<file path="config.mk">
export PLATFORM = ihp-sg13g2
export DESIGN_NAME = vc_credit_tx_flat
export DESIGN_NICKNAME = d
export VERILOG_FILES = /design/src/rtl/vc_credit_tx_if.sv /design/src/rtl/vc_credit_tx.sv /design/src/flat_wrapper.sv
export SDC_FILE = /design/constraint.sdc
export NUM_CORES = 1
export LEC_CHECK = 0
export CAP_MARGIN = 15
export CORE_MARGIN = 35
export CORE_UTILIZATION = 60
export CTS_CLUSTER_DIAMETER = 80
export DETAILED_ROUTE_END_ITERATION = 10
export DONT_BUFFER_PORTS = 1
export HOLD_SLACK_MARGIN = 0.1
export PLACE_DENSITY = 0.78
export SYNTH_ARGS = -nofsm -noshare
export SYNTH_HDL_FRONTEND = slang
export SYNTH_SLANG_ARGS = --single-unit
</file>
<file path="constraint.sdc">
create_clock -name clk -period 5 [get_ports clk]
set_input_delay 1 -clock clk [delete_from_list [all_inputs] [get_ports clk]]
set_output_delay 1 -clock clk [all_outputs]
set_load 0.005 [all_outputs]
</file>
<file path="src/rtl/vc_credit_tx_if.sv">
// Link-side bundle of the credit-based VC transmitter: local per-VC queues in,
// physical link and credit status out.
interface vc_credit_tx_if #(
    parameter int NUM_VC     = 4,
    parameter int FLIT_WIDTH = 128,
    parameter int CREDITS    = 32,
    parameter int VC_W       = $clog2(NUM_VC),
    parameter int CNT_W      = $clog2(CREDITS + 1)
);
    logic [NUM_VC-1:0]            in_valid;
    logic [NUM_VC*FLIT_WIDTH-1:0] in_data;
    logic [NUM_VC-1:0]            in_ready;
    logic                         link_valid;
    logic [VC_W-1:0]              link_vc;
    logic [FLIT_WIDTH-1:0]        link_data;
    logic [NUM_VC-1:0]            credit_in;
    logic [NUM_VC*CNT_W-1:0]      credit_cnt;
    logic                         credit_err;

    // Driver side: VC queues plus downstream credit returns
    modport master (
        output in_valid, in_data, credit_in,
        input  in_ready, link_valid, link_vc, link_data, credit_cnt, credit_err
    );

    // Transmitter side
    modport slave (
        input  in_valid, in_data, credit_in,
        output in_ready, link_valid, link_vc, link_data, credit_cnt, credit_err
    );
endinterface

</file>
<file path="src/rtl/vc_credit_tx.sv">
// Credit-based transmit end of a router link: per-VC credit counters, round-robin
// VC arbitration, one registered flit per cycle. Define VC_CREDIT_ERR_EN for a sticky overflow flag.
module vc_credit_tx #(
    parameter int NUM_VC     = 4,
    parameter int FLIT_WIDTH = 128,
    parameter int CREDITS    = 32,
    parameter int VC_W       = $clog2(NUM_VC),
    parameter int CNT_W      = $clog2(CREDITS + 1)
) (
    input logic           clk,
    input logic           rst_n,
    vc_credit_tx_if.slave bus_if
);

    localparam logic [CNT_W-1:0] CREDITS_C = CNT_W'(CREDITS);
    localparam logic [VC_W-1:0]  LAST_VC_C = VC_W'(NUM_VC - 1);

    logic [CNT_W-1:0]      cnt_q [NUM_VC];
    logic [CNT_W-1:0]      cnt_d [NUM_VC];
    logic [VC_W-1:0]       rr_q;
    logic [VC_W-1:0]       rr_d;
    logic                  link_valid_q;
    logic                  link_valid_d;
    logic [VC_W-1:0]       link_vc_q;
    logic [VC_W-1:0]       link_vc_d;
    logic [FLIT_WIDTH-1:0] link_data_q;
    logic [FLIT_WIDTH-1:0] link_data_d;

    logic [NUM_VC-1:0]     elig_s;
    logic [NUM_VC-1:0]     grant_s;
    logic [VC_W-1:0]       gnt_idx_s;
    logic                  gnt_any_s;

    // Eligibility: flit waiting and at least one credit left
    always_comb begin
        elig_s = '0;
        for (int i = 0; i < NUM_VC; i++) begin
            elig_s[i] = bus_if.in_valid[i] && (cnt_q[i] != '0);
        end
    end

    // Round-robin arbiter: first pass covers rr..NUM_VC-1, second pass wraps to 0..rr-1
    always_comb begin
        logic found;
        found     = 1'b0;
        grant_s   = '0;
        gnt_idx_s = '0;
        for (int i = 0; i < NUM_VC; i++) begin
            if (!found && elig_s[i] && (VC_W'(i) >= rr_q)) begin
                found      = 1'b1;
                grant_s[i] = 1'b1;
                gnt_idx_s  = VC_W'(i);
            end else begin
                found = found;
            end
        end
        for (int i = 0; i < NUM_VC; i++) begin
            if (!found && elig_s[i] && (VC_W'(i) < rr_q)) begin
                found      = 1'b1;
                grant_s[i] = 1'b1;
                gnt_idx_s  = VC_W'(i);
            end else begin
                found = found;
            end
        end
        // Grants are suppressed while reset is asserted so no queue pops a flit
        if (!rst_n) begin
            grant_s = '0;
        end else begin
            grant_s = grant_s;
        end
    end

    assign gnt_any_s = |grant_s;

    // Pointer advance and link register next-state
    always_comb begin
        rr_d         = rr_q;
        link_valid_d = 1'b0;
        link_vc_d    = link_vc_q;
        link_data_d  = link_data_q;
        if (gnt_any_s) begin
            rr_d        = (gnt_idx_s == LAST_VC_C) ? '0 : (gnt_idx_s + VC_W'(1));
            link_valid_d = 1'b1;
            link_vc_d    = gnt_idx_s;
            link_data_d  = '0;
            for (int i = 0; i < NUM_VC; i++) begin
                if (grant_s[i]) begin
                    link_data_d = link_data_d | bus_if.in_data[i*FLIT_WIDTH +: FLIT_WIDTH];
                end else begin
                    link_data_d = link_data_d;
                end
            end
        end else begin
            rr_d = rr_q;
        end
    end

    // Credit counters: send consumes, pulse returns, saturating at CREDITS
    always_comb begin
        for (int i = 0; i < NUM_VC; i++) begin
            cnt_d[i] = cnt_q[i];
            if (grant_s[i] && !bus_if.credit_in[i]) begin
                cnt_d[i] = cnt_q[i] - CNT_W'(1);
            end else if (bus_if.credit_in[i] && !grant_s[i] && (cnt_q[i] != CREDITS_C)) begin
                cnt_d[i] = cnt_q[i] + CNT_W'(1);
            end else begin
                cnt_d[i] = cnt_q[i];
            end
        end
    end

    // State registers with synchronous active-low reset
    always_ff @(posedge clk) begin
        if (!rst_n) begin
            for (int i = 0; i < NUM_VC; i++) begin
                cnt_q[i] <= CREDITS_C;
            end
            rr_q         <= '0;
            link_valid_q <= 1'b0;
            link_vc_q    <= '0;
            link_data_q  <= '0;
        end else begin
            for (int i = 0; i < NUM_VC; i++) begin
                cnt_q[i] <= cnt_d[i];
            end
            rr_q         <= rr_d;
            link_valid_q <= link_valid_d;
            link_vc_q    <= link_vc_d;
            link_data_q  <= link_data_d;
        end
    end

`ifdef VC_CREDIT_ERR_EN
    logic [NUM_VC-1:0] ovf_s;
    logic              err_q;
    logic              err_d;

    // Overflow: a credit returned to a VC that already holds every credit
    always_comb begin
        ovf_s = '0;
        for (int i = 0; i < NUM_VC; i++) begin
            ovf_s[i] = (cnt_q[i] == CREDITS_C) && bus_if.credit_in[i] && !grant_s[i];
        end
        err_d = err_q | (|ovf_s);
    end

    // Sticky error flag, cleared only by reset
    always_ff @(posedge clk) begin
        if (!rst_n) begin
            err_q <= 1'b0;
        end else begin
            err_q <= err_d;
        end
    end

    assign bus_if.credit_err = err_q;
`else
    assign bus_if.credit_err = 1'b0;
`endif

    assign bus_if.in_ready   = grant_s;
    assign bus_if.link_valid = link_valid_q;
    assign bus_if.link_vc    = link_vc_q;
    assign bus_if.link_data  = link_data_q;

    for (genvar g = 0; g < NUM_VC; g++) begin : g_cnt_out
        assign bus_if.credit_cnt[g*CNT_W +: CNT_W] = cnt_q[g];
    end

endmodule

</file>
<file path="src/flat_wrapper.sv">
// flat-port wrapper written by rule: the top's interface ports become plain ports
module vc_credit_tx_flat 
#(
    parameter int NUM_VC     = 4,
    parameter int FLIT_WIDTH = 128,
    parameter int CREDITS    = 32,
    parameter int VC_W       = $clog2(NUM_VC),
    parameter int CNT_W      = $clog2(CREDITS + 1)
)
  (clk, rst_n, bus_if_in_valid, bus_if_in_data, bus_if_credit_in, bus_if_in_ready, bus_if_link_valid, bus_if_link_vc, bus_if_link_data, bus_if_credit_cnt, bus_if_credit_err);
  vc_credit_tx_if #(.NUM_VC(NUM_VC), .FLIT_WIDTH(FLIT_WIDTH), .CREDITS(CREDITS), .VC_W(VC_W), .CNT_W(CNT_W)) bus_if_i ();
  input logic clk;
  input logic rst_n;
  input wire logic [$bits(bus_if_i.in_valid)-1:0] bus_if_in_valid;
  input wire logic [$bits(bus_if_i.in_data)-1:0] bus_if_in_data;
  input wire logic [$bits(bus_if_i.credit_in)-1:0] bus_if_credit_in;
  output wire logic [$bits(bus_if_i.in_ready)-1:0] bus_if_in_ready;
  output wire logic [$bits(bus_if_i.link_valid)-1:0] bus_if_link_valid;
  output wire logic [$bits(bus_if_i.link_vc)-1:0] bus_if_link_vc;
  output wire logic [$bits(bus_if_i.link_data)-1:0] bus_if_link_data;
  output wire logic [$bits(bus_if_i.credit_cnt)-1:0] bus_if_credit_cnt;
  output wire logic [$bits(bus_if_i.credit_err)-1:0] bus_if_credit_err;
  assign bus_if_i.in_valid = bus_if_in_valid;
  assign bus_if_i.in_data = bus_if_in_data;
  assign bus_if_i.credit_in = bus_if_credit_in;
  assign bus_if_in_ready = bus_if_i.in_ready;
  assign bus_if_link_valid = bus_if_i.link_valid;
  assign bus_if_link_vc = bus_if_i.link_vc;
  assign bus_if_link_data = bus_if_i.link_data;
  assign bus_if_credit_cnt = bus_if_i.credit_cnt;
  assign bus_if_credit_err = bus_if_i.credit_err;
  vc_credit_tx #(.NUM_VC(NUM_VC), .FLIT_WIDTH(FLIT_WIDTH), .CREDITS(CREDITS), .VC_W(VC_W), .CNT_W(CNT_W)) u_core (.clk(clk), .rst_n(rst_n), .bus_if(bus_if_i));
endmodule
</file>
<file path="ihp-sg13g2_excerpts/config.mk">
# Excerpt of ihp-sg13g2/config.mk
# A value set with ?= is a default, which the design's own settings replace.
export DONT_USE_CELLS += \
sg13g2_lgcp_1 \
sg13g2_sighold \
sg13g2_slgcp_1 \
sg13g2_dfrbp_2
export IO_PLACER_V ?= Metal2
export IO_PLACER_H ?= Metal3
export CORE_MARGIN ?= 17.5
export PLACE_DENSITY ?= 0.65
export MIN_ROUTING_LAYER    ?= Metal2
export MAX_ROUTING_LAYER    ?= Metal5
</file>
<file path="ihp-sg13g2_excerpts/tech.lef">
# Excerpt of ihp-sg13g2/lef/sg13g2_tech.lef
LAYER Metal1
  TYPE ROUTING ;
  DIRECTION HORIZONTAL ;
  PITCH 0.42 ;
  WIDTH 0.16 ;
END Metal1
LAYER Metal2
  TYPE ROUTING ;
  DIRECTION VERTICAL ;
  PITCH 0.48 ;
  WIDTH 0.20 ;
END Metal2
LAYER Metal3
  TYPE ROUTING ;
  DIRECTION HORIZONTAL ;
  PITCH 0.42 ;
  WIDTH 0.20 ;
END Metal3
LAYER Metal4
  TYPE ROUTING ;
  DIRECTION VERTICAL ;
  PITCH 0.48 ;
  WIDTH 0.20 ;
END Metal4
LAYER Metal5
  TYPE ROUTING ;
  DIRECTION HORIZONTAL ;
  PITCH 0.42 ;
  WIDTH 0.20 ;
END Metal5
# Excerpt of ihp-sg13g2/lef/sg13g2_stdcell.lef
SITE CoreSite
  CLASS CORE ;
  SIZE 0.48 BY 3.78 ;
END CoreSite
</file>
<file path="ihp-sg13g2_excerpts/setRC.tcl">
# Excerpt of ihp-sg13g2/setRC.tcl
# kohm/um and pF/um, for estimates until the routed wires are extracted.
set_layer_rc -layer Metal2 -resistance 2.53519E-03 -capacitance 1.69121E-04
set_layer_rc -layer Metal3 -resistance 1.54329E-03 -capacitance 1.82832E-04
set_layer_rc -layer Metal4 -resistance 6.31424E-04 -capacitance 1.66454E-04
set_layer_rc -layer Metal5 -resistance 6.84051E-04 -capacitance 8.57431E-05
set_wire_rc -signal -resistance 2.07259E-03 -capacitance 1.73072E-04
set_wire_rc -clock -resistance 2.48603E-03 -capacitance 1.44812E-04
</file>
<file path="ihp-sg13g2_excerpts/cells.lib">
/* Parts of the Liberty data used for synthesis and timing (excerpt, values as in the source).
   Cells: for some kinds of gate, the type with the most total area after synthesis (run 1). Some
   cells of the worst setup path after layout (run 1) are included. Delay tables are given for some
   arcs of that path. Other cells, attributes and tables are omitted. */
/* ihp-sg13g2/lib/sg13g2_stdcell_typ_1p20V_25C.lib */
library (sg13g2_stdcell_typ_1p20V_25C) {
  delay_model : table_lookup;
  capacitive_load_unit (1,pf);
  leakage_power_unit : "1pW";
  time_unit : "1ns";
  voltage_unit : "1V";
  input_threshold_pct_fall : 50;
  input_threshold_pct_rise : 50;
  nom_temperature : 25;
  nom_voltage : 1.2;
  output_threshold_pct_fall : 50;
  output_threshold_pct_rise : 50;
  slew_lower_threshold_pct_fall : 20;
  slew_lower_threshold_pct_rise : 20;
  slew_upper_threshold_pct_fall : 80;
  slew_upper_threshold_pct_rise : 80;
  operating_conditions (sg13g2_stdcell_typ_1p20V_25C) {
    process : 1;
    temperature : 25;
    voltage : 1.2;
  }
  lu_table_template (TIMING_DELAY_7x7ds1) {
    variable_1 : input_net_transition;
    variable_2 : total_output_net_capacitance;
  }
  cell (sg13g2_and4_1) {
    area : 14.5152;
    cell_leakage_power : 151.909;
    pin (X) {
      direction : "output";
      function : "(A*B*C*D)";
    }
    pin (A) {
      direction : "input";
      capacitance : 0.00236977;
    }
    pin (B) {
      direction : "input";
      capacitance : 0.00249579;
    }
    pin (C) {
      direction : "input";
      capacitance : 0.00249119;
    }
    pin (D) {
      direction : "input";
      capacitance : 0.00249915;
    }
  }
  cell (sg13g2_buf_1) {
    area : 7.2576;
    pin (X) {
      direction : "output";
      function : "A";
      timing () {
        related_pin : "A";
        timing_sense : positive_unate;
        timing_type : combinational;
        cell_fall (TIMING_DELAY_7x7ds1) {
          index_1 ("0.0186, 0.0966, 0.174, 0.3294, 0.6408, 1.263, 2.5074");
          index_2 ("0.001, 0.0234, 0.039, 0.0648, 0.108, 0.18, 0.3");
          values ( \
            "0.0526983, 0.107891, 0.142774, 0.200168, 0.296146, 0.455843, 0.722237", \
            "0.0854813, 0.142136, 0.177085, 0.234525, 0.330515, 0.491617, 0.756459", \
            "0.105421, 0.163464, 0.198522, 0.256115, 0.352066, 0.511884, 0.778005", \
            "0.132725, 0.194589, 0.229552, 0.287209, 0.383192, 0.54323, 0.809102", \
            "0.16867, 0.237272, 0.27227, 0.32979, 0.425438, 0.585066, 0.851331", \
            "0.212305, 0.292907, 0.329177, 0.387075, 0.482603, 0.641712, 0.908017", \
            "0.262584, 0.362418, 0.402889, 0.463657, 0.559591, 0.719389, 0.985341" \
          );
        }
      }
    }
    pin (A) {
      direction : "input";
      capacitance : 0.00226339;
    }
  }
  cell (sg13g2_dfrbpq_1) {
    area : 48.9888;
    cell_leakage_power : 510.516;
    pin (Q) {
      direction : "output";
      function : "IQ";
      timing () {
        related_pin : "CLK";
        timing_sense : non_unate;
        timing_type : rising_edge;
        cell_fall (TIMING_DELAY_7x7ds1) {
          index_1 ("0.0186, 0.0966, 0.174, 0.3294, 0.6408, 1.263, 2.5074");
          index_2 ("0.001, 0.0234, 0.039, 0.0648, 0.108, 0.18, 0.3");
          values ( \
            "0.154285, 0.209118, 0.243731, 0.300859, 0.396453, 0.555453, 0.820278", \
            "0.191894, 0.246853, 0.281603, 0.338701, 0.434144, 0.593605, 0.857955", \
            "0.217177, 0.272107, 0.306819, 0.363899, 0.459339, 0.618299, 0.883161", \
            "0.253708, 0.308658, 0.343414, 0.400468, 0.495945, 0.654813, 0.919667", \
            "0.304544, 0.359502, 0.394272, 0.451322, 0.546755, 0.705678, 0.97054", \
            "0.373717, 0.428682, 0.463415, 0.520528, 0.615938, 0.774976, 1.03977", \
            "0.460282, 0.51517, 0.549932, 0.607023, 0.702482, 0.861511, 1.12629" \
          );
        }
      }
    }
    pin (CLK) {
      direction : "input";
      capacitance : 0.00276968;
    }
    pin (D) {
      direction : "input";
      capacitance : 0.00141962;
    }
    pin (RESET_B) {
      direction : "input";
      capacitance : 0.00508666;
    }
    ff (IQ,IQN) {
      clear : "RESET_B'";
      clocked_on : "CLK";
      next_state : "D";
    }
  }
  cell (sg13g2_nand3_1) {
    area : 9.072;
    cell_leakage_power : 87.1848;
    pin (Y) {
      direction : "output";
      function : "!(A*B*C)";
    }
    pin (A) {
      direction : "input";
      capacitance : 0.00287977;
    }
    pin (B) {
      direction : "input";
      capacitance : 0.00300949;
    }
    pin (C) {
      direction : "input";
      capacitance : 0.00297917;
    }
  }
  cell (sg13g2_nor2_1) {
    area : 7.2576;
    pin (Y) {
      direction : "output";
      function : "!(A+B)";
      timing () {
        related_pin : "B";
        timing_sense : negative_unate;
        timing_type : combinational;
        cell_rise (TIMING_DELAY_7x7ds1) {
          index_1 ("0.0186, 0.0966, 0.174, 0.3294, 0.6408, 1.263, 2.5074");
          index_2 ("0.001, 0.0234, 0.039, 0.0648, 0.108, 0.18, 0.3");
          values ( \
            "0.0354437, 0.167884, 0.257977, 0.406183, 0.654438, 1.06774, 1.75696", \
            "0.0583183, 0.203188, 0.293381, 0.442158, 0.690831, 1.10461, 1.79402", \
            "0.0706742, 0.236449, 0.327929, 0.476635, 0.725244, 1.14, 1.82824", \
            "0.0875366, 0.294866, 0.395804, 0.54924, 0.798443, 1.21217, 1.90141", \
            "0.110238, 0.382659, 0.507416, 0.682432, 0.944948, 1.36212, 2.05097", \
            "0.139966, 0.503209, 0.664244, 0.885028, 1.19355, 1.64636, 2.34522", \
            "0.178398, 0.659607, 0.878351, 1.16965, 1.5666, 2.11326, 2.89652" \
          );
        }
      }
    }
    pin (A) {
      direction : "input";
      capacitance : 0.00304068;
    }
    pin (B) {
      direction : "input";
      capacitance : 0.00291906;
    }
  }
  cell (sg13g2_o21ai_1) {
    area : 9.072;
    cell_leakage_power : 126.64;
    pin (Y) {
      direction : "output";
      function : "!((A1+A2)*B1)";
    }
    pin (A1) {
      direction : "input";
      capacitance : 0.00337155;
    }
    pin (A2) {
      direction : "input";
      capacitance : 0.0033406;
    }
    pin (B1) {
      direction : "input";
      capacitance : 0.00320963;
    }
  }
}
</file>
Use of the excerpt's cells after synthesis (run 1)
instances and area
  library cell                   number  area (um^2)
  dfrbpq_1                       157     7691.2
  nand3_1                        259     2349.6
  o21ai_1                        219     1986.8
  and4_1                         132     1916.0
  buf_1                          107     776.6
  nor2_1                         30      217.7
  types not in the excerpt (26)  655     6881.6
  total                          1559    21819.6

Slew, load and delay along the final worst setup path (run 1)
With extracted wires. A load is pins plus wire; the timer also models wire resistance, so a delay can differ from the table's value at that load.

start of the path
  path kind = reg-to-output
  clock arrival at the launching flip-flop = 0.3651 ns

arcs
  library cell  arc       edges         input wire delay (ns)  input transition (ns)  fanout  load (pF)  arc delay (ns)
  dfrbpq_1      CLK -> Q  rise -> fall  0.0000                 0.0269                 3       0.0114     0.1836
  buf_1         A -> X    fall -> fall  0.0000                 0.0433                 7       0.0490     0.1749
  nor4_1        B -> Y    fall -> rise  0.0005                 0.1560                 4       0.0244     0.4325
  a221oi_1      B1 -> Y   rise -> fall  0.0005                 0.4498                 2       0.0080     0.1946
  nor4_1        D -> Y    fall -> rise  0.0001                 0.1569                 2       0.0086     0.2039
  buf_1         A -> X    rise -> rise  0.0001                 0.2080                 8       0.0602     0.2790
  nor2_1        A -> Y    rise -> fall  0.0019                 0.2498                 4       0.0245     0.1879
  nor2_1        B -> Y    fall -> rise  0.0003                 0.1294                 1       0.0209     0.1997

end of the path
  arrival time = 2.2251 ns
  data required time = 4.0000 ns
  slack = 1.7749 ns

==> flow_metrics.env, run 1 <==
export IMPL_path_clk_slew_ns=0.03
export IMPL_slew_violations=0
export IMPL_setup_violations=0
export IMPL_io_pins=682
export IMPL_grt_max_degree=59
export IMPL_rsz0062_at_grt="no"
export IMPL_core_sq_mm=0.0353
export IMPL_wl_per_cell_um=47.3
export IMPL_setup_tns_ns=0
export IMPL_first_pass_iters=6
export IMPL_syn_inst=1559
export IMPL_grt_pass1_vias=12800
export IMPL_cts_resized=0
export IMPL_nets=2338
export IMPL_drv_fanout=1
export IMPL_place_ws_ns=1.89
export IMPL_synth_avg_cell_area_sq_um=14.0
export IMPL_io_buffers=0
export IMPL_yosysTopAreaCell="dfrbpq_1"
export IMPL_min_period_ns=3.23
export IMPL_h_tree_depth=5
export IMPL_slew_headroom_pct=75.8
export IMPL_synth_seq_area_share_pct=35.2
export IMPL_ir_worst_vdd_uv=4390
export IMPL_holdWs_ns=0.322
export IMPL_clockRootBuffer="buf_8"
export IMPL_syn_to_final_growth_pct=11.9
export IMPL_fmax_ghz=0.310
export IMPL_finalHoldViolations=0
export IMPL_cp_max_fo=8
export IMPL_cts_buffers=49
export IMPL_yosys_top_cells_count="nand3_1, o21ai_1, dfrbpq_1"
export IMPL_ys_ff_latch=157
export IMPL_num_vias=14100
export IMPL_powerDensity_mw_per_mm2=220
export IMPL_diodes=0
export IMPL_violations="max-fanout violations"
export IMPL_tightest_slew_ns=0.606
export IMPL_ff2ff_path_depth=14
export IMPL_die_area_sq_mm=0.0680
export IMPL_crit_type="flip-flop to primary output"
export IMPL_crit_required_ns=4.00
export IMPL_die_x_um=261
export IMPL_worst_setup_path_start_kind="flip-flop"
export IMPL_final_area_sq_mm=0.0244
export IMPL_antenna_left=0
export IMPL_setup_slack_ns=1.77
export IMPL_hpwl_um=74600
export IMPL_start_util_pct=61.8
export IMPL_yosys_most_used_dff="dfrbpq_1"
export IMPL_clockBufferDepth=3
export IMPL_grt_pass1_wl_um=116000
export IMPL_drc=0
export IMPL_placed_area_sq_mm=0.0229
export IMPL_yosysWarnings=1
export IMPL_clock_skew_ns=0.00568
export IMPL_antenna_found_initial=0
export IMPL_yosysMostFrequentCell="nand3_1"
export IMPL_die_h_um=261
export IMPL_wl_um=85900
export IMPL_worstPathArrival_ns=2.23
export IMPL_grt_ovfl_total=0
export IMPL_rrSetupSlack_ns=2.08
export IMPL_num_rows=49
export IMPL_cts_num_sinks=157
export IMPL_synth_top_cell_area_share_pct=35.2
export IMPL_cp_end_kind="primary output"
export IMPL_p_leak_uw=0.796
export IMPL_maxCapViolations=0
export IMPL_synth_area_leaders="dfrbpq_1, nand3_1, o21ai_1"
export IMPL_register_area_sq_mm=0.00769
export IMPL_fill_cells=1808
export IMPL_cts_setup_buffers=0
export IMPL_ys_types=32
export IMPL_period_share_pct=64.5
export IMPL_status="finished, violations left"
export IMPL_gp_congestion=0.691
export IMPL_multi_input_area_sq_mm=0.0118
export IMPL_drt_iter0_markers=1832
export IMPL_clock_latency_ns=0.37
export IMPL_postCtsHoldBufs=0
export IMPL_drive_gt1_share_pct=2.97
export IMPL_hold_depth=2
export IMPL_cts_tree="built"
export IMPL_track_usage_pct=15.6
export IMPL_synth_area_sq_mm=0.0218
export IMPL_hold_path_class="flip-flop to flip-flop"
export IMPL_vias_per_cell=7.74
export IMPL_n_tap_cell=0
export IMPL_power_total_uw=5370
## worst max-delay path, cell delays in order (launching register included)
cell	delay, ns
dfrbpq_1	0.18
buf_1	0.17
nor4_1	0.43
a221oi_1	0.19
nor4_1	0.20
buf_1	0.28
nor2_1	0.19
nor2_1	0.20
## path summary, 6_finish.rpt
kind                                   to                    startpoint
max reg2reg   u_core.bus_if.link_data[22]            u_core.cnt_q[0][1]
min          u_core.bus_if.link_data[102]  u_core.bus_if.link_data[102]
min reg2reg  u_core.bus_if.link_data[102]  u_core.bus_if.link_data[102]
max                    bus_if_in_ready[2]            u_core.cnt_q[0][1]
## per-layer routing
| metal | GRT usage [%] | routed length (um) |
|---|---|---|
| Metal5 | 0 | 697 |
| Metal3 | 27.7 | 42200 |
| Metal2 | 34.2 | 35900 |
| Metal4 | 1.09 | 7020 |
## final cells by class
class	count	share of cell area, %
Tie cell	158	4.70
Clock inverter	3	0.0669
Inverter	76	1.69
Clock buffer	49	6.16
Multi-Input combinational cell	1117	48.2
Timing Repair Buffer	257	7.64
Sequential cell	157	31.5
## sequential cells by signal (all words and copies together), names as in the netlist
| name | cells |
|---|---|
| u_core.bus_if.link_data | 128 |
| u_core.cnt_q | 24 |
| u_core.bus_if.link_vc | 2 |
| u_core.rr_q | 2 |
| u_core.bus_if.link_valid | 1 |
## metrics by stage
stage,cells,util (%)
6_report,1817,69.2
5_1_grt,1817,69.2
4_1_cts,1817,69.2
3_5_place_dp,1765,64.9
3_3_place_gp,1765,64.9
2_1_floorplan,1715,-
## power breakdown
group	total, uW	internal, uW	switching (uW)
logic	1540	592	945
clock network	1370	949	423
registers	2460	2170	296
## cell usage in the layout, fill, tap and decap left out
master,synthesis,layout
nand2b_1,1,1
buf_16,0,16
nand3_1,259,259
and3_1,42,42
and4_1,132,132
a21oi_1,131,131
nor3_1,11,11
nand3b_1,3,3
tielo,1,1
nor2_1,30,30
a22oi_1,10,10
nor2b_1,79,79
nor3_2,2,2
and2_1,18,18
o21ai_1,219,219
inv_1,76,79
a221oi_1,82,82
or3_1,7,7
nand2_1,9,9
a21o_1,5,5
buf_8,10,33
nand2_2,1,1
nand4_1,12,12
mux2_1,18,18
dfrbpq_1,157,157
nor4_2,2,2
buf_1,107,257
or4_1,5,5
nor4_1,37,37
or2_1,2,2
tiehi,1,157
## cell families after synthesis
kind of cell | count (synthesis) | synth area share, %
and+or+nand+nor | 652 | 31.7
AOI/OAI and AO/OA | 447 | 20.8
buffers and inverters | 283 | 10.7
DFF | 157 | 35.2
muxes | 18 | 1.50
other | 2 | 0.0665
Note: power is estimated with default switching activity, not from simulation.
==> run 2: changes to the inputs <==
==> constraint.sdc (replaced) <==
create_clock -name clk -period 3.3 [get_ports clk]
set_input_delay 0.66 -clock clk [delete_from_list [all_inputs] [get_ports clk]]
set_output_delay 0.66 -clock clk [all_outputs]
set_load 0.005 [all_outputs]
==> run 2 against run 1 <==
The run still ends with max-fanout violations unresolved. Sequential power increased by 51%. Via count is 1.4% higher. Global-route usage grew 0.34 points. Register-to-register slack worse by 1.5 ns. Hold slack gained 0.0067 ns. Clock power grew 53%. Critical path depth down 2. Cell area grew 0.19%. Count of clock-buffer cells in the layout did not move. Sequential share of layout area down 0.058 points. Utilization rose by 0.13 points. Non-clock buffer count up 5. Critical endpoint unchanged. Largest cell class unchanged. Largest power group unchanged.
==> flow_metrics.env, run 2 (same netlist as run 1, synthesis figures left out) <==
export IMPL_gp_congestion=0.701
export IMPL_p_leak_uw=0.799
export IMPL_crit_required_ns=2.64
export IMPL_layout_common_cells="nand3_1, buf_1, o21ai_1"
export IMPL_io_buffers=0
export IMPL_powerDensity_mw_per_mm2=334
export IMPL_postCtsHoldBufs=0
export IMPL_ff2ff_path_depth=10
export IMPL_syn_to_final_growth_pct=12.1
export IMPL_fmax_ghz=0.360
export IMPL_hold_path_class="flip-flop to flip-flop"
export IMPL_vias_per_cell=7.83
export IMPL_cp_depth=5
export IMPL_drv_fanout=1
export IMPL_h_tree_depth=5
export IMPL_largest_reg_flops=128
export IMPL_setup_tns_ns=0
export IMPL_min_from="u_core.bus_if.link_data[65]"
export IMPL_finalHoldViolations=0
export IMPL_cts_resized=0
export IMPL_clock_skew_ns=0.00774
export IMPL_grt_max_degree=59
export IMPL_cp_slowest_stage_delay_ns=0.48
export IMPL_final_common_cell="nand3_1"
export IMPL_clockBufferDepth=3
export IMPL_wl_um=87500
export IMPL_first_pass_iters=5
export IMPL_ir_worst_vdd_uv=5070
export IMPL_power_total_uw=8170
export IMPL_violations="max-fanout violations"
export IMPL_placed_cells=1770
export IMPL_slew_headroom_pct=77.7
export IMPL_antenna_found_initial=0
export IMPL_period_share_pct=84.3
export IMPL_metal3_usage_pct=28.0
export IMPL_min_period_ns=2.78
export IMPL_clock_latency_ns=0.37
export IMPL_hpwl_um=75300
export IMPL_diodes=0
export IMPL_cts_setup_buffers=0
export IMPL_path_clk_slew_ns=0.03
export IMPL_status="finished, violations left"
export IMPL_die_h_um=261
export IMPL_grt_pass1_wl_um=118000
export IMPL_die_x_um=261
export IMPL_start_util_pct=61.8
export IMPL_startpoint="u_core.cnt_q[0][2]"
export IMPL_io_pins=682
export IMPL_maxCapViolations=0
export IMPL_slew_violations=0
export IMPL_track_usage_pct=16.0
export IMPL_clockRootBuffer="buf_8"
export IMPL_crit_chain="nor4_1 > a221oi_1 > nor4_1 > nor2_1 > nor2_1"
export IMPL_crit_type="flip-flop to primary output"
export IMPL_worst_setup_path_start_kind="flip-flop"
export IMPL_wl_per_cell_um=48.0
export IMPL_drt_iter0_markers=1783
export IMPL_cts_num_sinks=157
export IMPL_busiest_layer="Metal2"
export IMPL_final_cells=1822
export IMPL_hold_depth=2
export IMPL_use_metal2_pct=34.9
export IMPL_grt_use_metal4_pct=1.19
export IMPL_grt_pass1_vias=13000
export IMPL_grt_ovfl_total=0
export IMPL_tightest_slew_ns=0.559
export IMPL_num_rows=49
export IMPL_core_sq_mm=0.0353
export IMPL_die_area_sq_mm=0.0680
export IMPL_cts_tree="built"
export IMPL_drc=0
export IMPL_setup_slack_ns=0.518
export IMPL_cp_slowest_cell="nor4_1"
export IMPL_cp_end_kind="primary output"
export IMPL_rsz0062_at_grt="no"
export IMPL_rrSetupSlack_ns=0.61
export IMPL_cp_max_fo=8
export IMPL_reg2reg_from="u_core.cnt_q[0][2]"
export IMPL_antenna_left=0
export IMPL_cp_top_family="simple AND/OR/NAND/NOR gates"
export IMPL_worstPathArrival_ns=2.12
export IMPL_n_tap_cell=0
export IMPL_setup_violations=0
export IMPL_num_vias=14300
export IMPL_drive_gt1_share_pct=3.24
export IMPL_nets=2343
export IMPL_cts_buffers=49
export IMPL_worst_path_buf_inv=0
export IMPL_place_ws_ns=0.759
==> run 2: cell count changes in the layout (fill, tap and decap cells not counted), sizes merged <==
cell and delta:
buf +5
==> run 2: layout make-up <==
type                    count  area [sq um]
clock buffers              49          1500
clock inverters             3          16.3
fillers                  1784         10800
inverters                  76           414
multi-input cells        1117         11800
flip-flops and latches    157          7690
tie cells                 158          1150
repair buffers            262          1910
==> run 2: per-layer routing <==
layer	wire, um	vias up
Metal1	-	6302
Metal5	662	-
Metal3	43100	1153
Metal2	36000	6747
Metal4	7700	62
==> run 2: through the flow <==
step                      cell area, sq um  hold slack (ns)  utilization (%)
final                                24500            0.328             69.3
after global routing                 24500            0.364             69.3
after floorplan                      23000            0.285                -
after detailed placement             22900            0.332             65.0
after CTS                            24500            0.340             69.3
after global placement               22900            0.328             65.0
==> run 2: path summary, 6_finish.rpt <==
| path | endpoint |
|---|---|
| setup / recovery | bus_if_in_ready[2] |
| hold / removal | u_core.bus_if.link_data[65] |
| setup reg to reg | u_core.bus_if.link_data[6] |
| hold reg to reg | u_core.bus_if.link_data[65] |
==> run 2: report_power, final <==
| part | internal (uW) | switching (uW) |
|---|---|---|
| Sequential | 3280 | 440 |
| Combinational | 902 | 1450 |
| Clock | 1440 | 656 |
==> run 2: worst reg2reg max path, stage by stage (launching register included) <==
cell and delay (ns):
dfrbpq_1 0.26, nor4_1 0.35, a221oi_1 0.19, nor4_1 0.48
buf_1 0.29, buf_1 0.26, buf_1 0.19, buf_1 0.19
o21ai_1 0.14, and4_1 0.14, a21oi_1 0.06
==> run 3: changes to the inputs <==
==> constraint.sdc (replaced) <==
create_clock -name clk -period 2.69 [get_ports clk]
set_input_delay 0.538 -clock clk [delete_from_list [all_inputs] [get_ports clk]]
set_output_delay 0.538 -clock clk [all_outputs]
set_load 0.005 [all_outputs]
==> run 3 against run 2 <==
Critical path type unchanged. The flow still finishes with violations (max-fanout violations). Clock power up 22%. Critical endpoint unchanged. Flip-flop and latch count is the same. Count of clock-buffer cells in the layout unchanged. Via count down 1.1%. Highest routed layer unchanged. Non-clock buffer count grew 13. Combinational power rose by 25%.
==> flow_metrics.env, run 3 (same netlist as run 1, synthesis figures left out) <==
export IMPL_cp_slowest_stage_delay_ns=0.31
export IMPL_io_buffers=0
export IMPL_hold_path_class="input pin to flip-flop"
export IMPL_status="finished, violations left"
export IMPL_setup_violations=0
export IMPL_maxCapViolations=0
export IMPL_wl_metal3_um=43000
export IMPL_h_tree_depth=5
export IMPL_crit_chain="nor4_1 > a21oi_1 > nor4_2 > buf_1 > nor2_1 > nor2_1"
export IMPL_fmax_ghz=0.395
export IMPL_crit_path_frequent_cell="nor2_1"
export IMPL_io_pins=682
export IMPL_drc=0
export IMPL_grt_pass1_vias=13100
export IMPL_register_area_sq_mm=0.00769
export IMPL_p_leak_uw=0.786
export IMPL_path_clk_slew_ns=0.03
export IMPL_antenna_found_initial=0
export IMPL_top_layer="Metal5"
export IMPL_crit_required_ns=2.15
export IMPL_die_h_um=261
export IMPL_ff2ff_path_depth=10
export IMPL_die_area_sq_mm=0.0680
export IMPL_clockRootBuffer="buf_8"
export IMPL_layout_common_cells="nand3_1, buf_1, o21ai_1"
export IMPL_reg2reg_to="u_core.bus_if.link_data[89]"
export IMPL_num_vias=14100
export IMPL_clock_latency_ns=0.37
export IMPL_wl_um=87000
export IMPL_die_x_um=261
export IMPL_drt_iter0_markers=1616
export IMPL_clockBufferDepth=3
export IMPL_crit_type="flip-flop to primary output"
export IMPL_rrSetupSlack_ns=0.20
export IMPL_start_util_pct=61.8
export IMPL_hpwl_um=75400
export IMPL_gp_congestion=0.693
export IMPL_ir_worst_vdd_uv=7620
export IMPL_finalHoldViolations=0
export IMPL_core_sq_mm=0.0353
export IMPL_min_from="rst_n"
export IMPL_period_share_pct=94.2
export IMPL_cts_num_sinks=157
export IMPL_cts_buffers=49
export IMPL_startpoint="u_core.cnt_q[1][2]"
export IMPL_setup_tns_ns=0
export IMPL_min_period_ns=2.53
export IMPL_cts_setup_buffers=0
export IMPL_fill_cells=1785
export IMPL_metal4_length_um=7320
export IMPL_grt_max_degree=59
export IMPL_drv_fanout=1
export IMPL_crit_end="bus_if_in_ready[2]"
export IMPL_largest_reg_flops=128
export IMPL_n_tap_cell=0
export IMPL_worst_setup_path_start_kind="flip-flop"
export IMPL_vias_per_cell=7.68
export IMPL_cp_max_fo=8
export IMPL_num_rows=49
export IMPL_first_pass_iters=5
export IMPL_reg2reg_from="u_core.cnt_q[3][0]"
export IMPL_nets=2356
export IMPL_clock_skew_ns=0.00607
export IMPL_metal2_length_um=36100
export IMPL_cts_tree="built"
export IMPL_slew_violations=0
export IMPL_antenna_left=0
export IMPL_diodes=0
export IMPL_grt_ovfl_total=0
export IMPL_slew_headroom_pct=82.0
export IMPL_rsz0062_at_grt="no"
export IMPL_worstPathArrival_ns=2.00
export IMPL_cp_slowest_cell="nor4_1"
export IMPL_final_common_cell="nand3_1"
export IMPL_grt_pass1_wl_um=118000
export IMPL_power_total_uw=10100
export IMPL_multi_input_area_sq_mm=0.0118
export IMPL_track_usage_pct=15.9
export IMPL_powerDensity_mw_per_mm2=408
export IMPL_syn_to_final_growth_pct=13.0
export IMPL_tightest_slew_ns=0.450
export IMPL_cp_end_kind="primary output"
export IMPL_wl_per_cell_um=47.4
export IMPL_violations="max-fanout violations"
export IMPL_drive_gt1_share_pct=4.47
==> run 3: where the power goes <==
| part | switching (uW) | total (uW) | internal, uW |
|---|---|---|---|
| Sequential | 542 | 4570 | 4030 |
| Clock | 791 | 2560 | 1760 |
| Combinational | 1780 | 2930 | 1150 |
==> run 3: per-layer routing <==
layer   global-route usage (%)  up-vias
Metal2                    34.6     6648
Metal3                    27.9     1077
Metal5                   0.292        -
Metal4                    1.32       48
Metal1                       -     6328
==> run 3: timing repair <==
| action | in CTS | in global routing |
|---|---|---|
| endpoints found under the setup margin | 0 | 2 |
| hold buffers | 0 | 0 |
| gates resized for setup | 0 | 3 |
==> run 3: worst max-delay path, delay by kind of cell, from the launching register on <==
family | cells | cell delay [ns]
flops | 1 | 0.26
compound gates | 1 | 0.20
buf+inv | 1 | 0.26
simple gates | 4 | 0.91
==> run 3: worst min-delay path by stage <==
| stage | end | slack (ns) | depth (start not counted) |
|---|---|---|---|
| floorplan | u_core.bus_if.link_vc[0] | 0.29 | 2 |
| global placement | u_core.bus_if.link_data[98] | 0.33 | 2 |
| detailed placement | u_core.bus_if.link_data[65] | 0.33 | 2 |
| CTS | u_core.cnt_q[1][5] | 0.27 | 1 |
| global route | u_core.cnt_q[1][5] | 0.28 | 1 |
| finish | u_core.cnt_q[1][5] | 0.26 | 1 |
==> run 3: layout make-up <==
type	instances	area share (%)
inverters	76	1.68
multi-input cells	1117	47.9
clock inverters	3	0.0663
repair buffers	275	8.44
flip-flops and latches	157	31.2
tie cells	158	4.65
clock buffers	49	6.10
==> run 3: metrics by stage <==
stage | setup WS [ns] | cells | hold WS, ns | area, sq um | util [%]
floorplan | 0.934 | 1715 | 0.285 | 23000 | -
global placement | 0.414 | 1783 | 0.327 | 23100 | 65.5
detailed placement | 0.288 | 1783 | 0.334 | 23100 | 65.5
CTS | 0.0243 | 1835 | 0.273 | 24600 | 69.8
global route | 0.0322 | 1835 | 0.281 | 24600 | 69.8
finish | 0.155 | 1835 | 0.257 | 24600 | 69.8
